==> config.mk <==
export PLATFORM = ihp-sg13g2
export DESIGN_NAME = serial_word_deserializer
export DESIGN_NICKNAME = d
export VERILOG_FILES = /design/src/rtl/deser_pkg.sv /design/src/rtl/deser_out_buffer.sv /design/src/rtl/serial_word_deserializer.sv
export SDC_FILE = /design/constraint.sdc
export NUM_CORES = 1
export LEC_CHECK = 0
export BUFFER_PORTS_ARGS = -buffer_cell sg13g2_buf_4
export CAP_MARGIN = 15
export CORE_MARGIN = 22
export CORE_UTILIZATION = 25
export CTS_CLUSTER_DIAMETER = 40
export DETAILED_ROUTE_END_ITERATION = 10
export PLACE_DENSITY = 0.46
export SETUP_SLACK_MARGIN = 0.1
export SYNTH_ARGS = -nofsm -noshare
export SYNTH_HDL_FRONTEND = slang
export SYNTH_HIERARCHICAL = 1
export SYNTH_SLANG_ARGS = --single-unit
==> constraint.sdc <==
create_clock -name clk -period 2.6 [get_ports clk]
set_clock_uncertainty 0.2 [all_clocks]
set_input_delay 0.39 -clock clk [delete_from_list [all_inputs] [get_ports clk]]
set_output_delay 0.39 -clock clk [all_outputs]
set_load 0.05 [all_outputs]
==> src/rtl/deser_pkg.sv <==
// -----------------------------------------------------------------------------
// deser_pkg
// Shared types and constants for serial_word_deserializer.
//   - deser_state_t    : receive FSM state (IDLE, SHIFT, PARITY)
//   - ST_ENC_*         : state encodings backing the enum
//   - WIDTH_MIN/MAX    : legal range of the WIDTH parameter
// Optional feature macro: DESER_PARITY_EN (trailing even-parity bit per frame).
// -----------------------------------------------------------------------------
package deser_pkg;

    localparam logic [1:0] ST_ENC_IDLE   = 2'd0;
    localparam logic [1:0] ST_ENC_SHIFT  = 2'd1;
    localparam logic [1:0] ST_ENC_PARITY = 2'd2;

    typedef enum logic [1:0] {
        ST_IDLE   = ST_ENC_IDLE,
        ST_SHIFT  = ST_ENC_SHIFT,
        ST_PARITY = ST_ENC_PARITY
    } deser_state_t;

    localparam int WIDTH_MIN = 2;
    localparam int WIDTH_MAX = 32;

endpackage

==> src/rtl/deser_out_buffer.sv <==
// -----------------------------------------------------------------------------
// deser_out_buffer
// One-entry valid/ready holding register for completed words. A word offered
// while the entry is full and not being drained is dropped and raises the
// sticky overrun flag.
// Ports:
//   clk, reset       : clock, asynchronous active-high reset
//   i_load           : a completed word is offered this cycle
//   i_word           : the completed word
//   i_parity_err     : parity error of that word (DESER_PARITY_EN only)
//   i_ready          : consumer accepts the held word
//   o_word, o_valid  : held word and its valid flag
//   o_overrun        : sticky, a word was dropped
//   o_parity_err     : parity error held with o_word (DESER_PARITY_EN only)
// Optional feature macro: DESER_PARITY_EN.
// -----------------------------------------------------------------------------
module deser_out_buffer
    import deser_pkg::*;
#(
    parameter int WIDTH = 4
) (
    input  logic             clk,
    input  logic             reset,
    input  logic             i_load,
    input  logic [WIDTH-1:0] i_word,
`ifdef DESER_PARITY_EN
    input  logic             i_parity_err,
`endif
    input  logic             i_ready,
    output logic [WIDTH-1:0] o_word,
    output logic             o_valid,
    output logic             o_overrun
`ifdef DESER_PARITY_EN
    ,
    output logic             o_parity_err
`endif
);

    logic [WIDTH-1:0] r_word;
    logic             r_valid;
    logic             r_overrun;
    logic             w_drain;
    logic             w_space;

    // The entry can take a new word if it is empty or emptying on this edge.
    assign w_drain = r_valid & i_ready;
    assign w_space = ~r_valid | i_ready;

    // NOTE: sequential state uses non-blocking assignments so every register
    // samples pre-edge values, independent of statement order.
    always_ff @(posedge clk or posedge reset) begin
        if (reset) begin
            r_word    <= '0;
            r_valid   <= 1'b0;
            r_overrun <= 1'b0;
        end else begin
            if (i_load && w_space) begin
                r_word  <= i_word;
                r_valid <= 1'b1;
            end else if (w_drain) begin
                r_valid <= 1'b0;
            end
            if (i_load && !w_space) begin
                r_overrun <= 1'b1;
            end
        end
    end

`ifdef DESER_PARITY_EN
    logic r_parity_err;

    // Loaded alongside r_word so it stays qualified by o_valid.
    always_ff @(posedge clk or posedge reset) begin
        if (reset) begin
            r_parity_err <= 1'b0;
        end else if (i_load && w_space) begin
            r_parity_err <= i_parity_err;
        end
    end

    assign o_parity_err = r_parity_err;
`endif

    assign o_word    = r_word;
    assign o_valid   = r_valid;
    assign o_overrun = r_overrun;

endmodule

==> src/rtl/serial_word_deserializer.sv <==
// -----------------------------------------------------------------------------
// serial_word_deserializer
// Receives an LSB-first bitstream on qualified strobes and assembles WIDTH-bit
// words, presented through a one-entry valid/ready buffer.
// Ports:
//   clk, reset   : clock, asynchronous active-high reset
//   serial_in    : serial data bit, sampled when bit_valid=1
//   bit_valid    : one bit consumed per cycle it is high
//   frame_start  : marks the sampled bit as bit 0 of a new word (resyncs)
//   word_out     : assembled word, bit 0 = first bit received
//   word_valid   : word_out holds an undelivered word
//   word_ready   : consumer accept
//   busy         : a frame is partially received
//   overrun      : sticky, a completed word was dropped (buffer full)
//   parity_err   : even-parity error of word_out (DESER_PARITY_EN only)
// Optional feature macro: DESER_PARITY_EN adds a trailing parity bit per frame.
// -----------------------------------------------------------------------------
module serial_word_deserializer
    import deser_pkg::*;
#(
    parameter int WIDTH = 4
) (
    input  logic             clk,
    input  logic             reset,
    input  logic             serial_in,
    input  logic             bit_valid,
    input  logic             frame_start,
    output logic [WIDTH-1:0] word_out,
    output logic             word_valid,
    input  logic             word_ready,
    output logic             busy,
    output logic             overrun
`ifdef DESER_PARITY_EN
    ,
    output logic             parity_err
`endif
);

    localparam int CNT_W = $clog2(WIDTH + 1);
    localparam logic [CNT_W-1:0] CNT_ONE  = CNT_W'(1);
    localparam logic [CNT_W-1:0] CNT_LAST = CNT_W'(WIDTH - 1);

    if (WIDTH < WIDTH_MIN || WIDTH > WIDTH_MAX) begin : g_bad_width
        $error("serial_word_deserializer: WIDTH out of range");
    end

    deser_state_t     r_state;
    deser_state_t     w_state_nxt;
    logic [WIDTH-1:0] r_shift;
    logic [WIDTH-1:0] w_shift_nxt;
    logic [CNT_W-1:0] r_count;
    logic [CNT_W-1:0] w_count_nxt;
    logic             w_complete;
    logic [WIDTH-1:0] w_word;
`ifdef DESER_PARITY_EN
    logic             w_parity_err;
`endif

    always_ff @(posedge clk or posedge reset) begin
        if (reset) begin
            r_state <= ST_IDLE;
            r_shift <= '0;
            r_count <= '0;
        end else begin
            r_state <= w_state_nxt;
            r_shift <= w_shift_nxt;
            r_count <= w_count_nxt;
        end
    end

    // NOTE: every output of this block gets a default first, so no path can
    // leave a signal unassigned and infer a latch.
    always_comb begin
        w_state_nxt  = r_state;
        w_shift_nxt  = r_shift;
        w_count_nxt  = r_count;
        w_complete   = 1'b0;
        w_word       = r_shift;
`ifdef DESER_PARITY_EN
        w_parity_err = 1'b0;
`endif
        if (bit_valid) begin
            if (frame_start) begin
                // New frame, or resync from any state: this bit is bit 0.
                // Older partial bits are cleared so they never leak into a word.
                w_state_nxt = ST_SHIFT;
                w_shift_nxt = {serial_in, {(WIDTH-1){1'b0}}};
                w_count_nxt = CNT_ONE;
            end else begin
                case (r_state)
                    ST_SHIFT: begin
                        // Bits enter at the MSB and move down, so after WIDTH
                        // bits the first one received sits at bit 0.
                        w_shift_nxt = {serial_in, r_shift[WIDTH-1:1]};
                        if (r_count == CNT_LAST) begin
`ifdef DESER_PARITY_EN
                            w_state_nxt = ST_PARITY;
                            w_count_nxt = r_count + CNT_ONE;
`else
                            w_state_nxt = ST_IDLE;
                            w_count_nxt = '0;
                            w_complete  = 1'b1;
                            w_word      = {serial_in, r_shift[WIDTH-1:1]};
`endif
                        end else begin
                            w_count_nxt = r_count + CNT_ONE;
                        end
                    end
`ifdef DESER_PARITY_EN
                    ST_PARITY: begin
                        // Even parity: data bits XOR parity bit must be 0.
                        w_state_nxt  = ST_IDLE;
                        w_count_nxt  = '0;
                        w_complete   = 1'b1;
                        w_word       = r_shift;
                        w_parity_err = (^r_shift) ^ serial_in;
                    end
`endif
                    default: begin
                        // IDLE: a strobe without frame_start is ignored.
                    end
                endcase
            end
        end
    end

    deser_out_buffer #(
        .WIDTH        (WIDTH)
    ) u_out_buffer (
        .clk          (clk),
        .reset        (reset),
        .i_load       (w_complete),
        .i_word       (w_word),
`ifdef DESER_PARITY_EN
        .i_parity_err (w_parity_err),
`endif
        .i_ready      (word_ready),
        .o_word       (word_out),
        .o_valid      (word_valid),
        .o_overrun    (overrun)
`ifdef DESER_PARITY_EN
        ,
        .o_parity_err (parity_err)
`endif
    );

    assign busy = (r_state != ST_IDLE);

endmodule

==> results of run 1 <==
[power by group through the flow]
stage	sequential [uW]	combinational, uW	clock [uW]
3_5_place_dp	393	176	0
6_report	385	173	65.2
5_1_grt	391	188	75.6
4_1_cts	386	176	69.3
3_3_place_gp	393	177	0
2_1_floorplan	439	73.2	0
[layout make-up]
type / count / area, um^2
fill: 323 / 3290
sequential: 14 / 686
multi-input combinational: 37 / 434
timing repair buffer: 13 / 181
inverter: 9 / 49.0
clock buffer: 3 / 27.2
[sequential cells by signal (all words and copies together) (netlist names)]
| name | flops |
|---|---|
| r_state | 1 |
| r_shift | 4 |
| u_out_buffer/o_valid | 1 |
| r_count | 3 |
| u_out_buffer/o_word | 4 |
| u_out_buffer/o_overrun | 1 |
[logic make-up after synthesis]
family | after synthesis
AOI/OAI and AO/OA | 13
muxes | 9
buffers and inverters | 10
DFF | 14
and+or+nand+nor | 15
[worst max path at each step]
stage	to	cells past startpoint	start
2_1_floorplan	u_out_buffer/o_word[0]$_DFFE_PP0P_	5	r_state[0]$_DFFE_PP0P_
3_3_place_gp	u_out_buffer/o_word[2]$_DFFE_PP0P_	5	frame_start
3_5_place_dp	u_out_buffer/o_word[0]$_DFFE_PP0P_	5	bit_valid
4_1_cts	u_out_buffer/o_word[0]$_DFFE_PP0P_	5	bit_valid
5_1_grt	u_out_buffer/o_word[1]$_DFFE_PP0P_	5	bit_valid
6_report	u_out_buffer/o_word[0]$_DFFE_PP0P_	5	bit_valid
[cell usage after synthesis]
library cell | n | area share [%]
a21oi_1 | 3 | 2.3
a22oi_1 | 1 | 0.91
and3_1 | 1 | 1.1
buf_8 | 1 | 2.0
dfrbpq_1 | 14 | 58
inv_1 | 9 | 4.1
mux2_1 | 9 | 14
nand2_1 | 4 | 2.4
nand2_2 | 1 | 0.91
nand2b_2 | 1 | 1.2
nand3_1 | 2 | 1.5
nand3b_1 | 1 | 1.1
nor2_1 | 1 | 0.61
nor2b_1 | 2 | 1.5
nor3_2 | 1 | 1.4
o21ai_1 | 9 | 6.8
or2_2 | 1 | 0.91
[per-stage QoR]
step / utilization, % / cell area [um^2]
floorplan: - / 1190
global placement: 28.9 / 1350
detailed placement: 28.9 / 1350
CTS: 29.5 / 1380
global route: 29.5 / 1380
finish: 29.5 / 1380
[worst register-to-register path, stage delays in order (launching register included)]
cell	delay (ns)
dfrbpq_1	0.22
nand3b_1	0.19
nor3_2	0.30
mux2_1	0.23
mux2_1	0.11
[metal layers]
metal,part of all wire (%),vias up,routed length [um]
Metal5,0,-,0
Metal2,48,207,934
Metal4,1.3,0,25
Metal1,-,248,-
Metal3,50,6,979
[layout by cell type (no fill, tap or decap), types with 2 or more instances in the layout]
master,n
dfrbpq_1,14
buf_4,12
inv_1,9
o21ai_1,9
mux2_1,9
nand2_1,4
a21oi_1,3
buf_2,3
nand3_1,2
nor2b_1,2
==> flow_summary.json, run 1 <==
{
  "status": "finished clean",
  "total_leakage_power_uw": 0.211,
  "dp_cells": 73,
  "drt-initial-drc-count": 36,
  "dpl.hpwl_um": 1560,
  "final_cell_count_no_fill": 76,
  "via_per_inst": 6.07,
  "clk_latency_ns": 0.18,
  "slew_headroom_pct": 88.3,
  "ir_worst_vdd_mv": 1.31,
  "nWellTaps": 0,
  "worst_path_largest_cell_delay_ns": 0.30,
  "cts_inserted_buffers": 3,
  "yosysWarnings": 4,
  "synth_xor_area_share_pct": 0,
  "r2r-end": "u_out_buffer/o_word[0]$_DFFE_PP0P_",
  "detail_route.wl_per_cell_um": 25.5,
  "grtUsagemetal4_pct": 0,
  "initial_utilization_pct": 25.5,
  "place_worst_setup_slack_ns": 0.971,
  "num_rows": 18,
  "whs_path_depth": 2,
  "period_share_pct": 54.9,
  "power_density_nw_per_um2": 453,
  "synth_seq_cells": 14,
  "finalHoldViolCount": 0,
  "tightest_slew_ns": 0.293,
  "synth-simple-area-share_pct": 12.6,
  "whs_endpoint": "r_shift[0]$_DFFE_PP0P_",
  "drv_slew": 0,
  "ant_nets": 0,
  "cts_hold_buf": 0,
  "power.net_switching_uw": 167,
  "grt_util_metal3_pct": 3.97,
  "gp_congestion": 0.485,
  "gr-total-overflow": 0,
  "h-tree-depth": 1,
  "rsz0062_at_grt": "false",
  "synth_mux_area_share_pct": 13.7,
  "grt_pass1_wl_um": 3210,
  "hp-class": "reg2reg",
  "wirelength_um": 1940,
  "worst_setup_path_start_kind": "input pin",
  "busiest_layer": "Metal2",
  "cts_resized": 0,
  "antenna_cells": 0,
  "power_uw": 624,
  "crit_family": "simple AND/OR/NAND/NOR gates",
  "crit_fanout": 7,
  "p_seq_share_pct": 61.7,
  "fmaxAchievable_ghz": 0.701,
  "min_from": "r_shift[0]$_DFFE_PP0P_",
  "period_minus_slack_ns": 1.43,
  "drv_cap": 0,
  "antenna_found_initial": 0,
  "drive_above_1_share_pct": 25.0,
  "path_class": "in2reg",
  "crit_top_cell": "mux2_1",
  "fin_hold_ws_ns": 0.0961,
  "drv_fanout": 0,
  "first_global_vias": 499,
  "synth-seq-area-share_pct": 57.5,
  "fin_ws_ns": 1.17,
  "crit_buf_inv": 1,
  "p_int_uw": 457,
  "coreArea_um2": 4670,
  "setup_viol": 0,
  "grt_max_degree": 9,
  "syn_area_per_cell_um2": 19.5,
  "clk_path_buf_depth": 2,
  "via_count": 461,
  "cpMaxStageDelayCell": "nor3_2",
  "post-route-drc-count": 0,
  "clk_pin_slew_ns": 0.07,
  "design.die.area_um2": 12800,
  "synth_nets": 67,
  "area_growth_pct": 15.5,
  "die_w_um": 113,
  "synth_comb_area_leader": "multiplexers",
  "postCtsSetupRepairBufs": 0,
  "comb_power_share_pct": 27.8,
  "required_ns": 2.47,
  "final_nets": 84,
  "yosys.cell_types.count": 17,
  "fin_setup_tns_ns": 0,
  "ff2ff_path_depth": 4,
  "syn_area_um2": 1190,
  "netlist_instances": 61,
  "die_height_um": 113,
  "synth_compound_area_share_pct": 10.0,
  "switching_share_pct": 26.8,
  "cts_tree": "built",
  "io_buffer_count": 12,
  "critPathArrivalTime_ns": 1.30,
  "cts_num_sinks": 14,
  "rrSetupSlack_ns": 1.24,
  "cts_root_buf": "buf_2",
  "ios": 13,
  "rr_startpoint": "r_state[0]$_DFFE_PP0P_",
  "grt_usage_pct": 2.34,
  "drt_first_pass_iters": 4,
  "path_cells": "buf_4, nand3b_1, nor3_2, mux2_1, mux2_1",
  "crit_path_end_kind": "register",
  "clockPowerShare_pct": 10.5,
  "grt_use_metal2_pct": 5.60
}
Note: power is estimated with default switching activity, not from simulation.
==> inputs of run 2 (changes only) <==
Clock period 2.6 ns to 1.5 ns, I/O delays scaled along.
==> flow_summary.json, run 2 (synthesis results as in run 1) <==
{
  "cts_inserted_buffers": 3,
  "grt_usage_pct": 2.24,
  "drt_first_pass_iters": 3,
  "dpl.hpwl_um": 1530,
  "design.die.area_um2": 12800,
  "coreArea_um2": 4670,
  "critPathArrivalTime_ns": 1.11,
  "fin_setup_tns_ns": 0,
  "wirelength_um": 1850,
  "ios": 13,
  "period_share_pct": 83.0,
  "cts_num_sinks": 14,
  "postCtsSetupRepairBufs": 0,
  "layout_commonest_cell": "dfrbpq_1",
  "wl_metal3_um": 957,
  "gp_congestion": 0.487,
  "cts_root_buf": "buf_2",
  "power_density_nw_per_um2": 773,
  "crit_path_end_kind": "register",
  "clk_pin_slew_ns": 0.08,
  "slew_headroom_pct": 88.9,
  "post-route-drc-count": 0,
  "clk_path_buf_depth": 2,
  "setup_viol": 0,
  "finalHoldViolCount": 0,
  "drv_fanout": 0,
  "io_buffer_count": 12,
  "status": "finished clean",
  "die_height_um": 113,
  "worst_setup_path_start_kind": "register",
  "path_class": "reg2reg",
  "final_cell_mix": "dfrbpq_1 (13), buf_4 (12), inv_1 (9), o21ai_1 (9), mux2_1 (9)",
  "n_fill_cell": 317,
  "total_leakage_power_uw": 0.209,
  "antenna_found_initial": 0,
  "wirelength_metal2_um": 894,
  "period_minus_slack_ns": 1.24,
  "die_w_um": 113,
  "routed-wl-metal4_um": 0,
  "area_growth_pct": 18.3,
  "clk_latency_ns": 0.17,
  "h-tree-depth": 1,
  "num_rows": 18,
  "antenna_cells": 0,
  "drt-initial-drc-count": 32,
  "via_count": 452,
  "ir_worst_vdd_mv": 3.10,
  "nWellTaps": 0,
  "final_nets": 86,
  "ant_nets": 0,
  "via_per_inst": 5.72,
  "tightest_slew_ns": 0.279,
  "hp-class": "in2reg",
  "drv_slew": 0,
  "detail_route.wl_per_cell_um": 23.4,
  "drive_above_1_share_pct": 25.3,
  "drv_cap": 0,
  "fmaxAchievable_ghz": 0.804,
  "gr-total-overflow": 0,
  "dp_cells": 74,
  "first_global_vias": 483,
  "initial_utilization_pct": 25.5,
  "required_ns": 1.37,
  "cts_resized": 0,
  "final_cell_count_no_fill": 79,
  "grt_max_degree": 9,
  "cts_tree": "built",
  "grt_pass1_wl_um": 3010,
  "rsz0062_at_grt": "false",
  "crit_fanout": 7
}
==> run 2: changes by cell type in the layout (fill, tap and decap cells not counted) <==
cell,change
dfrbpq_2,+1
dfrbpq_1,-1
buf_1,+2
dlygate4sd3_1,+1
==> run 2: path summary, 6_finish.rpt <==
| path | slack (ns) | cells after the start | to | from |
|---|---|---|---|---|
| max reg2reg | 0.26 | 4 | u_out_buffer/o_word[2]$_DFFE_PP0P_ | r_count[0]$_DFFE_PP0P_ |
| min in group asynchronous | 0.18 | 2 | u_out_buffer/o_word[2]$_DFFE_PP0P_ | reset |
| min reg2reg | 0.10 | 2 | r_shift[0]$_DFFE_PP0P_ | r_shift[0]$_DFFE_PP0P_ |
| max | 0.26 | 4 | u_out_buffer/o_word[2]$_DFFE_PP0P_ | r_count[0]$_DFFE_PP0P_ |
| max in group asynchronous | 0.84 | 2 | r_shift[2]$_DFFE_PP0P_ | reset |
| min | 0.04 | 2 | r_shift[3]$_DFFE_PP0P_ | serial_in |
==> run 2: stage by stage <==
| step | utilization, % | setup WS, ns | hold slack, ns | power (uW) | instance area (um^2) |
|---|---|---|---|---|---|
| after detailed placement | 29.1 | 0.153 | 0.0794 | 989 | 1360 |
| after CTS | 29.8 | 0.229 | 0.00381 | 1100 | 1390 |
| final | 30.2 | 0.256 | 0.0405 | 1090 | 1410 |
| after floorplan | - | 0.127 | 0.0623 | 889 | 1190 |
| after global placement | 29.1 | 0.171 | 0.0782 | 991 | 1360 |
| after global routing | 30.2 | 0.150 | 0.0249 | 1140 | 1410 |
==> run 2: layout make-up <==
| cell class | instances | area (um^2) | area share [%] |
|---|---|---|---|
| clock buffers | 4 | 34.5 | 2.45 |
| repair buffers | 15 | 205 | 14.5 |
| multi-input cells | 37 | 434 | 30.8 |
| inverters | 9 | 49.0 | 3.47 |
| flip-flops and latches | 14 | 688 | 48.8 |
==> run 2: critical path, stage by stage, from the launching register on <==
cell	delay (ns)
dfrbpq_1	0.25
nand2_1	0.10
nor3_2	0.26
mux2_1	0.23
mux2_1	0.11
==> run 2: per-layer routing <==
layer	share of wire (%)	track usage (%)	vias to the layer above
Metal1	-	-	254
Metal2	48	5.02	198
Metal3	52	4.05	0
Metal4	0	0	0
Metal5	0	0	-
==> run 2: timing repair <==
item | in CTS | in global routing
endpoints found under the setup margin | 0 | 0
hold endpoints to repair | 0 | 1
hold buffers | 0 | 1
==> run 2: power by group <==
part	internal, uW	switching (uW)
Clock	47.6	69.5
Sequential	623	45.7
Combinational	132	172
==> inputs of run 3 (changes only) <==
Settings changed: PLACE_DENSITY 0.46 to 0.48.
Clock period 1.5 ns to 1.1 ns, I/O delays scaled along.
==> flow_summary.json, run 3 (synthesis results as in run 1) <==
{
  "status": "finished with violations",
  "violations": "setup timing",
  "whs_path_depth": 3,
  "coreArea_um2": 4670,
  "regArea_um2": 688,
  "fmaxAchievable_ghz": 0.894,
  "die_height_um": 113,
  "area_growth_pct": 30.6,
  "initial_utilization_pct": 25.5,
  "total_leakage_power_uw": 0.203,
  "grt_max_degree": 9,
  "path_class": "reg2reg",
  "ir_worst_vdd_mv": 4.41,
  "fin_ws_ns": -0.0188,
  "dpl_cell_area_um2": 1420,
  "crit_top_cell": "mux2_1",
  "grt_usage_pct": 2.32,
  "ant_nets": 0,
  "cts_inserted_buffers": 3,
  "setup_viol": 4,
  "rrSetupSlack_ns": -0.02,
  "cpMaxStageDelayCell": "dfrbpq_2",
  "gr-total-overflow": 0,
  "via_count": 487,
  "drt-initial-drc-count": 11,
  "whs_endpoint": "u_out_buffer/o_valid$_DFFE_PP0P_",
  "cts_root_buf": "buf_2",
  "final_nets": 95,
  "first_global_vias": 483,
  "dpl.hpwl_um": 1500,
  "die_w_um": 113,
  "drv_cap": 0,
  "design.die.area_um2": 12800,
  "clk_path_buf_depth": 2,
  "critPathArrivalTime_ns": 0.99,
  "ff2ff_path_depth": 5,
  "tightest_slew_ns": 0.226,
  "post-route-drc-count": 0,
  "clk_pin_slew_ns": 0.08,
  "crit_fanout": 7,
  "drive_above_1_share_pct": 27.3,
  "drv_slew": 0,
  "slew_headroom_pct": 91.0,
  "stdcell_area_um2": 1560,
  "h-tree-depth": 1,
  "wirelength_um": 1960,
  "grt_pass1_wl_um": 3060,
  "via_per_inst": 5.53,
  "rr_startpoint": "r_state[0]$_DFFE_PP0P_",
  "required_ns": 0.97,
  "path_cells": "nand3b_1, nor3_2, buf_8, mux2_1, mux2_1",
  "detail_route.wl_per_cell_um": 22.2,
  "crit_path_end_kind": "register",
  "min_from": "word_ready",
  "final_cell_mix": "dfrbpq_1 (13), buf_4 (11), inv_1 (9), o21ai_1 (9), mux2_1 (9)",
  "layout_commonest_cell": "dfrbpq_1",
  "period_minus_slack_ns": 1.12,
  "drt_first_pass_iters": 3,
  "worst_path_largest_cell_delay_ns": 0.21,
  "clk_latency_ns": 0.18,
  "r2r-end": "u_out_buffer/o_word[3]$_DFFE_PP0P_",
  "antenna_found_initial": 0,
  "gp_congestion": 0.494,
  "fin_setup_tns_ns": -0.0601,
  "worst_setup_path_start_kind": "register",
  "io_buffer_count": 12,
  "power_density_nw_per_um2": 1040,
  "hp-class": "in2reg",
  "drv_fanout": 0,
  "antenna_cells": 0,
  "ios": 13,
  "n_fill_cell": 315,
  "rsz0062_at_grt": "true",
  "cts_num_sinks": 14,
  "multi_input_area_um2": 434,
  "nWellTaps": 0,
  "period_share_pct": 102,
  "cts_tree": "built",
  "num_rows": 18,
  "finalHoldViolCount": 0
}
## run 3: cell types whose count changed in the layout (fill, tap and decap cells not counted)
cell	previous run	this run
buf_1	3	8
buf_8	0	3
buf_16	0	1
buf_2	3	4
buf_4	12	11
## run 3: layout make-up
class	instances	share of cell area (%)
clock buffers	4	2.21
inverters	9	3.15
repair buffers	24	22.6
multi-input cells	37	27.9
flip-flops and latches	14	44.2
## run 3: layer usage
metal   vias up  share of wire, %  GRT usage [%]  wire (um)
Metal1      271                 -              -          -
Metal2      216                49           5.02        959
Metal3        0                51           4.34        997
Metal4        0                 0              0          0
Metal5        -                 0              0          0
## run 3: worst max path at each step
stage,from,to,slack (ns),cells after the start
after detailed placement,frame_start,u_out_buffer/o_word[0]$_DFFE_PP0P_,-0.05,6
after global routing,r_state[0]$_DFFE_PP0P_,u_out_buffer/o_word[3]$_DFFE_PP0P_,-0.08,5
after CTS,r_state[0]$_DFFE_PP0P_,u_out_buffer/o_word[3]$_DFFE_PP0P_,-0.02,5
after floorplan,r_state[0]$_DFFE_PP0P_,u_out_buffer/o_word[0]$_DFFE_PP0P_,-0.27,5
final,r_state[0]$_DFFE_PP0P_,u_out_buffer/o_word[3]$_DFFE_PP0P_,-0.02,5
after global placement,frame_start,u_out_buffer/o_word[0]$_DFFE_PP0P_,-0.06,6
## run 3: power breakdown
group	internal, uW	switching [uW]
clock	65.1	102
combinational	280	271
sequential	848	48.2
## run 3: through the flow
step / hold slack, ns / total power (uW) / setup slack, ns / utilization [%] / instances
2_1_floorplan: 0.0388 / 1210 / -0.270 / - / 61
5_1_grt: 0.0221 / 1690 / -0.0817 / 33.3 / 88
3_3_place_gp: 0.0767 / 1370 / -0.0560 / 30.4 / 80
4_1_cts: 0.0168 / 1570 / -0.0193 / 32.0 / 85
6_report: 0.0259 / 1610 / -0.0188 / 33.3 / 88
3_5_place_dp: 0.0790 / 1370 / -0.0545 / 30.4 / 80
## run 3: critical path: cells and delay by family, from the launching register on
kind,cells,cell delay [ns]
DFF,1,0.21
and+or+nand+nor,2,0.22
buffers and inverters,1,0.11
muxes,2,0.27
## run 3: what timing repair did
action                                 in CTS  in global routing
resized for setup                           4                  4
pin swaps                                   0                  7
endpoints found under the hold margin       1                  0
setup buffers                               0                  3
setup endpoints to repair                   6                  8
hold buffers                                1                  0
